<file path="config.mk">
export PLATFORM = asap7
export DESIGN_NAME = tr_bank
export DESIGN_NICKNAME = d
export VERILOG_FILES = /design/src/rtl/tr_bank.sv
export SDC_FILE = /design/constraint.sdc
export NUM_CORES = 1
export LEC_CHECK = 0
export BUFFER_PORTS_ARGS = -buffer_cell BUFx2_ASAP7_75t_R
export CORE_MARGIN = 2.5
export CORE_UTILIZATION = 26
export CORNER = BC
export CTS_CLUSTER_SIZE = 24
export DETAILED_ROUTE_END_ITERATION = 7
export PLACE_DENSITY = 0.42
export SETUP_SLACK_MARGIN = 40.0
export SLEW_MARGIN = 15
export SYNTH_ARGS = -nofsm -noshare
export SYNTH_HDL_FRONTEND = slang
export SYNTH_SLANG_ARGS = --single-unit
</file>
<file path="constraint.sdc">
# times in ps, capacitances in fF
create_clock -name clk -period 420 [get_ports clk]
set_input_delay 63 -clock clk [delete_from_list [all_inputs] [get_ports clk]]
set_output_delay 63 -clock clk [all_outputs]
set_load 2 [all_outputs]
</file>
<file path="src/rtl/tr_bank.sv">
// rtl/tr_bank.sv - bank of temp registers with load, increment and registered read
// Optional TR_BANK_BYPASS_EN forwards a same-cycle update to the read port.
module tr_bank #(
  parameter int DIN_W  = 9,
  parameter int DOUT_W = 18,
  parameter int DEPTH  = 4,
  localparam int AW    = $clog2(DEPTH)
) (
  input  logic              clk,
  input  logic              rst,
  input  logic              write,
  input  logic              inc,
  input  logic              read,
  input  logic [AW-1:0]     wsel,
  input  logic [AW-1:0]     rsel,
  input  logic [DIN_W-1:0]  din,
  output logic [DOUT_W-1:0] dout,
  output logic              dvalid,
  output logic              rd_unwritten
);

  logic [DOUT_W-1:0] entry [DEPTH];
  logic [DEPTH-1:0]  written;

  logic              upd_en;
  logic [DOUT_W-1:0] upd_val;
  logic [DOUT_W-1:0] rd_data;
  logic              rd_written;

  assign upd_en = write | inc;

  // Load wins over increment when both are requested.
  always_comb begin
    upd_val = '0;
    if (write) begin
      upd_val[DIN_W-1:0] = din;
    end else begin
      upd_val = entry[wsel] + DOUT_W'(1);
    end
  end

  always_comb begin
    rd_data    = entry[rsel];
    rd_written = written[rsel];
`ifdef TR_BANK_BYPASS_EN
    if (upd_en && (rsel == wsel)) begin
      rd_data    = upd_val;
      rd_written = 1'b1;
    end
`endif
  end

  always_ff @(posedge clk or posedge rst) begin
    if (rst) begin
      for (int i = 0; i < DEPTH; i++) begin
        entry[i] <= '0;
      end
      written      <= '0;
      dout         <= '0;
      dvalid       <= 1'b0;
      rd_unwritten <= 1'b0;
    end else begin
      if (upd_en) begin
        entry[wsel]   <= upd_val;
        written[wsel] <= 1'b1;
      end
      dvalid <= read;
      if (read) begin
        dout         <= rd_data;
        rd_unwritten <= ~rd_written;
      end
    end
  end

endmodule
</file>
==> flow_summary.json, run 1 <==
{
  "yosysTopAreaCell": "DFFASRHQNx1",
  "grt.m3_usage_pct": 9.296,
  "syn_area_um2": 84.74,
  "worstPathArrival_ps": 333,
  "worst_setup_path_start_kind": "input port",
  "syn-mean-instance-area_um2": 0.1422,
  "p_seq_share_pct": 43.8,
  "io_buffers": 37,
  "vdd_drop_max_v": 0.001579,
  "num_rows": 66,
  "intPower_mw": 0.5686,
  "reg2reg_from": "entry[2]$_DFFE_PP0P_",
  "p_sw_mw": 0.3457,
  "fin_crit_sh_pct": 70.61,
  "setup_tns_ps": 0,
  "drcViolationCount": 0,
  "cellPowerDensity_nw_per_um2": 9658,
  "core_area_um2": 320.4,
  "routed_via_density": 7.053,
  "reg2reg_depth": 7,
  "track_usage_pct": 4.884,
  "timing.hold.ws_ps": 27.82,
  "fmax_mhz": 3372,
  "route.vias.total": 5953,
  "syn_inst": 596,
  "grt_pass1_wl_um": 3202,
  "detailed_place_hpwl_um": 1494,
  "insertion_delay_ps": 52,
  "post_cts_resized": 0,
  "netlist.area_leader.share_pct": 42.95,
  "area.growth.synth_to_final_pct": 11.72,
  "sw_frac_of_total_pct": 37.81,
  "synthTopCellsByArea": "DFFASRHQNx1, NAND2x1, OA211x2",
  "tightestPinTransition_ps": 201.1,
  "hold_viol_final": 0,
  "cpPeakStageDelay_ps": 48,
  "die_area_um2": 531.4,
  "routed_wl_um": 2163,
  "cts-root-buf": "BUFx4",
  "crit_fanout": 24,
  "grt-ovfl-total": 0,
  "worstSetupPathType": "in -> reg",
  "status": "complete, no violations",
  "worstPathCellList": "BUFx2 -> INVx1 -> OA211x2 -> OA222x2 -> AND4x1 -> AND4x1 -> XNOR2x2 -> OAI22x1",
  "cp-end-kind": "flop",
  "r2r-end": "entry[14]$_DFFE_PP0P_",
  "synthSimpleGateAreaFrac_pct": 18.69,
  "rsz0062_at_grt": "no",
  "die_w_um": 23.05,
  "synth_compound_area_share_pct": 28.32,
  "hp-class": "in -> async",
  "ys_types": 29,
  "period_needed_ps": 296.6,
  "grt_pass1_vias": 5268,
  "ctsHoldBuffers": 0,
  "final_nets": 725,
  "clock-skew-final_ps": 4.548,
  "dr.pass1.iters": 2,
  "place.gp.congestion": 0.5296,
  "clk_path_buf_depth": 2,
  "cts.reportedPaths.clkPinSlew_ps": 24,
  "grt_max_degree": 97,
  "cp_common_cell": "AND4x1",
  "clkSinkCount": 96,
  "cts_buffers": 9,
  "post_drt_wl_per_cell_um": 2.563,
  "use_m4_pct": 1.207,
  "slew_headroom_pct": 37.17,
  "drtIter0Drc": 168,
  "p_leak_nw": 44.47,
  "reg2reg_slack_ps": 153,
  "synthAdderAreaFrac_pct": 0,
  "clkPwrFrac_pct": 21.9,
  "p_comb_share_pct": 34.4,
  "yosysWarnings": 1,
  "synth_xor_area_share_pct": 2.271,
  "antenna_cells": 0,
  "seq_area_frac_synth_pct": 42.95,
  "crit_required_ps": 457,
  "gr-usage-m2_pct": 11.89,
  "synth_comb_area_leader": "compound AO/OA/AOI/OAI gates",
  "drive_gt1_share_pct": 32.16,
  "die_h_um": 23.05,
  "timing.max_cap.violations": 0,
  "synth-seq-cells": 96,
  "start_util_pct": 26.44,
  "num_io_pins": 38,
  "antenna_left": 0,
  "cts_tree": "done",
  "slowest_stage": "AND4x1",
  "slew_violations": 0,
  "postCtsSetupRepairBufs": 0,
  "htree_num_levels": 3,
  "busiest_layer": "M2",
  "finalSetupViolations": 0
}
cells by family after synthesis:
kind of cell / after synthesis
flops: 96
other cells: 1
compound gates: 197
buf+inv: 110
xor+xnor: 12
simple gates: 180
per-layer routing:
metal / share of wire (%) / wire, um
M3: 47 / 1011
M4: 6.6 / 143
M7: 0 / 0
M6: 0 / 0
M2: 44 / 949
M5: 2.7 / 58
cell usage in the layout (no fill, tap or decap), types with 21 or more instances in the layout:
cell	count
BUFx2	37
AO21x1	29
NAND2x1	86
OA211x2	61
OAI22x1	32
DFFASRHQNx1	96
OA21x2	35
INVx1	66
TIEHIx1	96
OR3x1	21
AND2x2	24
through the flow:
| stage | worst slack [ps] | util [%] | cells | cell area (um^2) | total power [mW] |
|---|---|---|---|---|---|
| 3_3_place_gp | 78.29 | 28.98 | 828 | 92.86 | 0.7241 |
| 6_report | 123.4 | 29.54 | 844 | 94.67 | 0.9143 |
| 4_1_cts | 128.6 | 29.54 | 844 | 94.67 | 0.9212 |
| 2_1_floorplan | 142.9 | - | 691 | 88.89 | 0.6768 |
| 3_5_place_dp | 72.32 | 28.98 | 828 | 92.86 | 0.7246 |
| 5_1_grt | 119.9 | 29.54 | 844 | 94.67 | 0.9494 |
layout make-up:
class                           count  area [um^2]
Inverter                           67        2.945
Clock buffer                        9       0.9185
Multi-Input combinational cell    389        41.76
Tie cell                           96        4.199
Sequential cell                    96        36.39
Clock inverter                      7       0.8894
Tap cell                          132        3.849
Timing Repair Buffer               48        3.718
Fill cell                        1508        225.8
power groups by stage:
stage | Sequential (mW) | Combinational, mW | Clock (mW)
6_report | 0.400 | 0.314 | 0.200
4_1_cts | 0.400 | 0.316 | 0.205
3_5_place_dp | 0.409 | 0.315 | 0
2_1_floorplan | 0.405 | 0.272 | 0
5_1_grt | 0.404 | 0.332 | 0.213
3_3_place_gp | 0.409 | 0.315 | 0
critical path, delay by kind of cell:
kind	cells	cell delay, ps
compound gates	3	76
xor+xnor	1	33
buf+inv	2	78
simple gates	2	77
flip-flops by register name (all words and copies together) (netlist names):
signal	flops
dout	18
dvalid	1
entry	72
rd_unwritten	1
written	4
worst max-delay path by stage:
stage | from | end | slack [ps] | depth (start not counted)
2_1_floorplan | wsel[0] | entry[14]$_DFFE_PP0P_ | 143 | 10
3_3_place_gp | wsel[1] | entry[14]$_DFFE_PP0P_ | 78 | 8
3_5_place_dp | wsel[1] | entry[32]$_DFFE_PP0P_ | 72 | 8
4_1_cts | wsel[1] | entry[32]$_DFFE_PP0P_ | 129 | 8
5_1_grt | wsel[1] | entry[14]$_DFFE_PP0P_ | 120 | 8
6_report | wsel[1] | entry[14]$_DFFE_PP0P_ | 123 | 8
Yosys cell counts, drive strengths merged:
cell type	count
OR3	21
OAI22	32
AOI211	1
AND2	24
OAI21	2
NAND2	86
OA21	35
NOR2	19
TIEHI	1
BUF	43
AOI22	2
AO21	29
OA222	3
AND3	9
DFFASRHQN	96
INV	67
OA31	1
OR2	16
XOR2	3
OA211	61
AND5	1
OA22	4
XNOR2	9
AND4	4
AOI21	19
AO211	8
(Power assumes the default switching activity.)
==> run 2, diff against run 1 <==
==> constraint.sdc (replaced) <==
# times in ps, capacitances in fF
create_clock -name clk -period 300 [get_ports clk]
set_input_delay 45 -clock clk [delete_from_list [all_inputs] [get_ports clk]]
set_output_delay 45 -clock clk [all_outputs]
set_load 2 [all_outputs]
==> run 2 against run 1 <==
Sequential share of layout area decreased by 0.67 points. Sequential power increased by 40%. Critical path depth unchanged. Worst setup slack got worse by 77 ps. Final area increased by 1.8%. Critical path type is now reg -> reg. Largest cell class unchanged. Highest routed layer unchanged.
==> flow_summary.json, run 2 (synthesis gave the netlist of run 1 again) <==
{
  "timing.max_cap.violations": 0,
  "dpl_cell_area_um2": 94.41,
  "reg2reg_depth": 8,
  "final_cells": 861,
  "crit_required_ps": 337,
  "setup_tns_ps": 0,
  "hold_viol_final": 0,
  "drcViolationCount": 0,
  "period_needed_ps": 253.5,
  "cellPowerDensity_nw_per_um2": 13590,
  "die_area_um2": 531.4,
  "area.growth.synth_to_final_pct": 13.70,
  "post_drt_wl_per_cell_um": 2.571,
  "core_area_um2": 320.4,
  "cts_buffers": 9,
  "routed_via_density": 6.930,
  "htree_num_levels": 3,
  "p_leak_nw": 46.07,
  "grt-ovfl-total": 0,
  "detailed_place_hpwl_um": 1598,
  "insertion_delay_ps": 52,
  "slew_headroom_pct": 66.89,
  "grt_max_degree": 63,
  "num_io_pins": 38,
  "reg2reg_from": "entry[2]$_DFFE_PP0P_",
  "reg2reg_slack_ps": 46,
  "cts-root-buf": "BUFx4",
  "dp_cells": 843,
  "slew_violations": 0,
  "r2r-end": "entry[53]$_DFFE_PP0P_",
  "cp-end-kind": "flop",
  "drive_gt1_share_pct": 33.74,
  "hp-class": "in -> async",
  "largest_register_ffs": 72,
  "track_usage_pct": 5.038,
  "die_w_um": 23.05,
  "clkSinkCount": 96,
  "antenna_cells": 0,
  "fin_crit_sh_pct": 84.50,
  "io_buffers": 37,
  "postCtsSetupRepairBufs": 0,
  "final_nets": 742,
  "tightestPinTransition_ps": 106.0,
  "drtIter0Drc": 137,
  "vdd_drop_max_v": 0.002585,
  "most-common-layout-cells": "DFFASRHQNx1, TIEHIx1, NAND2x1",
  "rsz0062_at_grt": "no",
  "clk_path_buf_depth": 2,
  "place.gp.congestion": 0.5358,
  "finalInstanceArea_um2": 96.34,
  "regMostFlops": "entry",
  "fmax_mhz": 3945,
  "die_h_um": 23.05,
  "grt_pass1_wl_um": 3284,
  "top_regs": "entry x72, dout x18, written x4",
  "route.vias.total": 5967,
  "routed_wl_um": 2214,
  "worst_setup_path_start_kind": "flop",
  "grt_pass1_vias": 5319,
  "worstSetupPathType": "reg -> reg",
  "cts.reportedPaths.clkPinSlew_ps": 23,
  "crit_fanout": 6,
  "worstPathArrival_ps": 291,
  "start_util_pct": 26.44,
  "finalSetupViolations": 0,
  "antenna_left": 0,
  "pre_cts_ws_ps": 16.76,
  "cts_tree": "done",
  "status": "complete, no violations",
  "clock-skew-final_ps": 4.957,
  "dr.pass1.iters": 4,
  "num_rows": 66,
  "fin_ws_ps": 46.50
}
-- run 2: cell types whose count changed in the layout (fill, tap and decap cells not counted), sizes merged --
cell	delta
INV	-1
BUF	+19
CKINVDC	-1
-- run 2: worst max-delay path, stage by stage (launching register included) --
cell and delay (ps):
DFFASRHQNx1 54, NAND2x1 14, OA211x2 23, OA222x2 28, BUFx3 17, AND3x1 26, AND4x1 28, XNOR2x2 34
OAI22x1 14
-- run 2: final cells by class --
type	count	area [um^2]
tie cells	96	4.199
flip-flops and latches	96	36.39
clock inverters	5	0.4666
repair buffers	65	5.409
inverters	67	2.945
clock buffers	11	1.327
well taps	132	3.849
fillers	1523	224.1
multi-input cells	389	41.76
-- run 2: layer usage --
layer | vias to the layer above | track usage (%) | routed length [um]
M4 | 28 | 1.316 | 156
M7 | - | 0 | 0
M6 | 0 | 0 | 0
M5 | 0 | 1.183 | 47
M1 | 2196 | - | -
M3 | 267 | 9.878 | 1048
M2 | 3476 | 12.06 | 962
-- run 2: report_power, final --
group	switching, mW	internal, mW
Combinational	0.233	0.216
Sequential	0.0659	0.495
Clock	0.178	0.121
Total	0.477	0.832
-- run 2: per-stage QoR --
step	power, mW	utilization, %	hold WS (ps)
finish	1.309	30.07	14.76
global route	1.362	30.07	12.11
CTS	1.321	30.07	11.25
detailed placement	1.023	29.46	38.79
global placement	1.021	29.46	38.48
floorplan	0.9475	-	35.03
-- run 2: how the worst max path moves through the flow --
| stage | slack [ps] | endpoint | from |
|---|---|---|---|
| 2_1_floorplan | 41 | entry[14]$_DFFE_PP0P_ | wsel[0] |
| 3_3_place_gp | 19 | entry[35]$_DFFE_PP0P_ | wsel[0] |
| 3_5_place_dp | 17 | entry[53]$_DFFE_PP0P_ | wsel[0] |
| 4_1_cts | 49 | entry[53]$_DFFE_PP0P_ | entry[2]$_DFFE_PP0P_ |
| 5_1_grt | 41 | entry[53]$_DFFE_PP0P_ | entry[2]$_DFFE_PP0P_ |
| 6_report | 46 | entry[53]$_DFFE_PP0P_ | entry[2]$_DFFE_PP0P_ |
-- run 2: what timing repair did --
action / CTS / global route
hold buffers: 2 / 0
hold endpoints to repair: 3 / 0
gates resized for setup: 0 / 0
==> run 3, diff against run 2 <==
==> constraint.sdc (replaced) <==
# times in ps, capacitances in fF
create_clock -name clk -period 240 [get_ports clk]
set_input_delay 36 -clock clk [delete_from_list [all_inputs] [get_ports clk]]
set_output_delay 36 -clock clk [all_outputs]
set_load 2 [all_outputs]
==> run 3 against run 2 <==
Combinational power increased by 43%. Final cell count increased by 4.9%. Maximum frequency increased by 4.4%. Non-clock buffer count increased by 42. Critical path depth unchanged. Clock power increased by 22%. Register-to-register slack got worse by 49 ps. The flow now finishes with violations (setup timing). Flip-flop and latch count unchanged. First-iteration DRC count decreased by 34%. Worst hold slack got worse by 6.9 ps.
==> flow_summary.json, run 3 (synthesis gave the netlist of run 1 again) <==
{
  "cts_tree": "done",
  "routed_wl_um": 2266,
  "final_cells": 903,
  "wl_m3_um": 1074,
  "place.gp.congestion": 0.5385,
  "route.layer.m2.wl_um": 1023,
  "insertion_delay_ps": 52,
  "cp_common_cell": "AND4x1",
  "crit_fanout": 7,
  "cts-root-buf": "BUFx4",
  "final_nets": 784,
  "detailed_place_hpwl_um": 1530,
  "start_util_pct": 26.44,
  "area.growth.synth_to_final_pct": 19.20,
  "timing.max_cap.violations": 0,
  "violations": "setup timing",
  "cellPowerDensity_nw_per_um2": 16790,
  "die_h_um": 23.05,
  "cpPeakStageDelay_ps": 53,
  "track_usage_pct": 5.089,
  "grt-ovfl-total": 0,
  "highest_layer": "M5",
  "vdd_drop_max_v": 0.003820,
  "fin_ws_ps": -2.926,
  "timing.hold.ws_ps": 7.857,
  "clock-skew-final_ps": 4.455,
  "p_total_mw": 1.696,
  "routed_via_density": 6.908,
  "top_regs": "entry x72, dout x18, written x4",
  "drcViolationCount": 0,
  "fin_util_pct": 31.52,
  "dpl_cell_area_um2": 98.56,
  "largest_register_ffs": 72,
  "slew_violations": 0,
  "num_rows": 66,
  "io_buffers": 37,
  "fmax_mhz": 4116,
  "antenna_cells": 0,
  "m4_length_um": 126,
  "antenna_left": 0,
  "rsz0062_at_grt": "yes",
  "pre_cts_ws_ps": -29.30,
  "htree_num_levels": 3,
  "status": "finished, violations left",
  "p_leak_nw": 50.45,
  "regArea_um2": 36.39,
  "slowest_stage": "DFFASRHQNx1",
  "crit_required_ps": 277,
  "worst_setup_path_start_kind": "flop",
  "most-common-layout-cells": "DFFASRHQNx1, TIEHIx1, NAND2x1",
  "clkSinkCount": 96,
  "dp_cells": 883,
  "worstPathCellList": "NAND2x2 -> OA211x2 -> OA222x2 -> AND4x1 -> BUFx6f -> AND4x1 -> XNOR2x2 -> OAI22x1",
  "drtIter0Drc": 91,
  "grt_pass1_vias": 5446,
  "worstPathArrival_ps": 280,
  "hp-class": "in -> async",
  "regMostFlops": "entry",
  "grt_max_degree": 65,
  "grt_pass1_wl_um": 3347,
  "multi_input_area_um2": 42.12,
  "cts_buffers": 9,
  "route.vias.total": 6238,
  "core_area_um2": 320.4,
  "die_w_um": 23.05,
  "dr.pass1.iters": 4,
  "fin_crit_sh_pct": 101.2,
  "setup_tns_ps": -10.02,
  "slew_headroom_pct": 47.81,
  "drive_gt1_share_pct": 38.00,
  "clk_path_buf_depth": 2,
  "cts.reportedPaths.clkPinSlew_ps": 25,
  "finalSetupViolations": 6,
  "die_area_um2": 531.4,
  "hold_viol_final": 0,
  "period_needed_ps": 242.9,
  "finalInstanceArea_um2": 101.0,
  "tightestPinTransition_ps": 167.0,
  "worstSetupPathType": "reg -> reg",
  "fillerInstances": 1521,
  "num_io_pins": 38,
  "cp-end-kind": "flop",
  "post_drt_wl_per_cell_um": 2.509
}
[run 3: cell types whose count changed in the layout (fill, tap and decap cells not counted)]
cell	delta
NAND2x1	-2
AND3x4	+2
AND3x2	+1
CKINVDCx5p33	+1
AND3x1	-3
INVx4	-2
INVx5	-1
INVx3	+2
BUFx6f	+9
NAND2x2	+2
BUFx3	+34
BUFx8	-1
[run 3: layout make-up]
type / count / share of cell area [%]
multi-input cells: 389 / 41.70
flip-flops and latches: 96 / 36.03
repair buffers: 107 / 9.527
tie cells: 96 / 4.157
well taps: 132 / 3.811
inverters: 67 / 2.916
clock buffers: 11 / 1.212
clock inverters: 5 / 0.6495
[run 3: what timing repair did]
item                       in CTS  in global routing
setup buffers                   1                  2
hold endpoints to repair        0                  4
hold buffers                    0                  1
pin swaps                      10                  3
gates cloned                    0                  0
setup endpoints to repair      60                 60
gates resized for setup         3                  0
[run 3: worst paths after layout]
kind,start,end,slack [ps],cells past startpoint
setup reg to reg,entry[37]$_DFFE_PP0P_,entry[50]$_DFFE_PP0P_,-3,8
setup / recovery,entry[37]$_DFFE_PP0P_,entry[50]$_DFFE_PP0P_,-3,8
max in group asynchronous,rst,entry[23]$_DFFE_PP0P_,172,4
hold reg to reg,written[1]$_DFFE_PP0P_,written[1]$_DFFE_PP0P_,39,1
hold / removal,rst,entry[32]$_DFFE_PP0P_,8,4
min in group clk,read,dvalid$_DFF_PP0_,10,2
[run 3: report_power, final]
part	leakage, nW	internal, mW	switching [mW]
sequential	11.1	0.619	0.0686
combinational	38.0	0.327	0.315
clock	1.30	0.138	0.229
total	50.5	1.08	0.613
[run 3: metal layers]
layer  vias up  track usage, %
M1        2280               -
M2        3698           12.49
M3         227           9.817
M4          33           1.418
M5           0          0.9805
M6           0               0
M7           -               0
[run 3: worst max-delay path: cells and delay by family (launching register included)]
family,cells,cell delay (ps)
xor gates and xnor gates,1,32
DFF,1,53
and+or+nand+nor,3,59
AOI/OAI and AO/OA,3,65
buffers and inverters,1,17
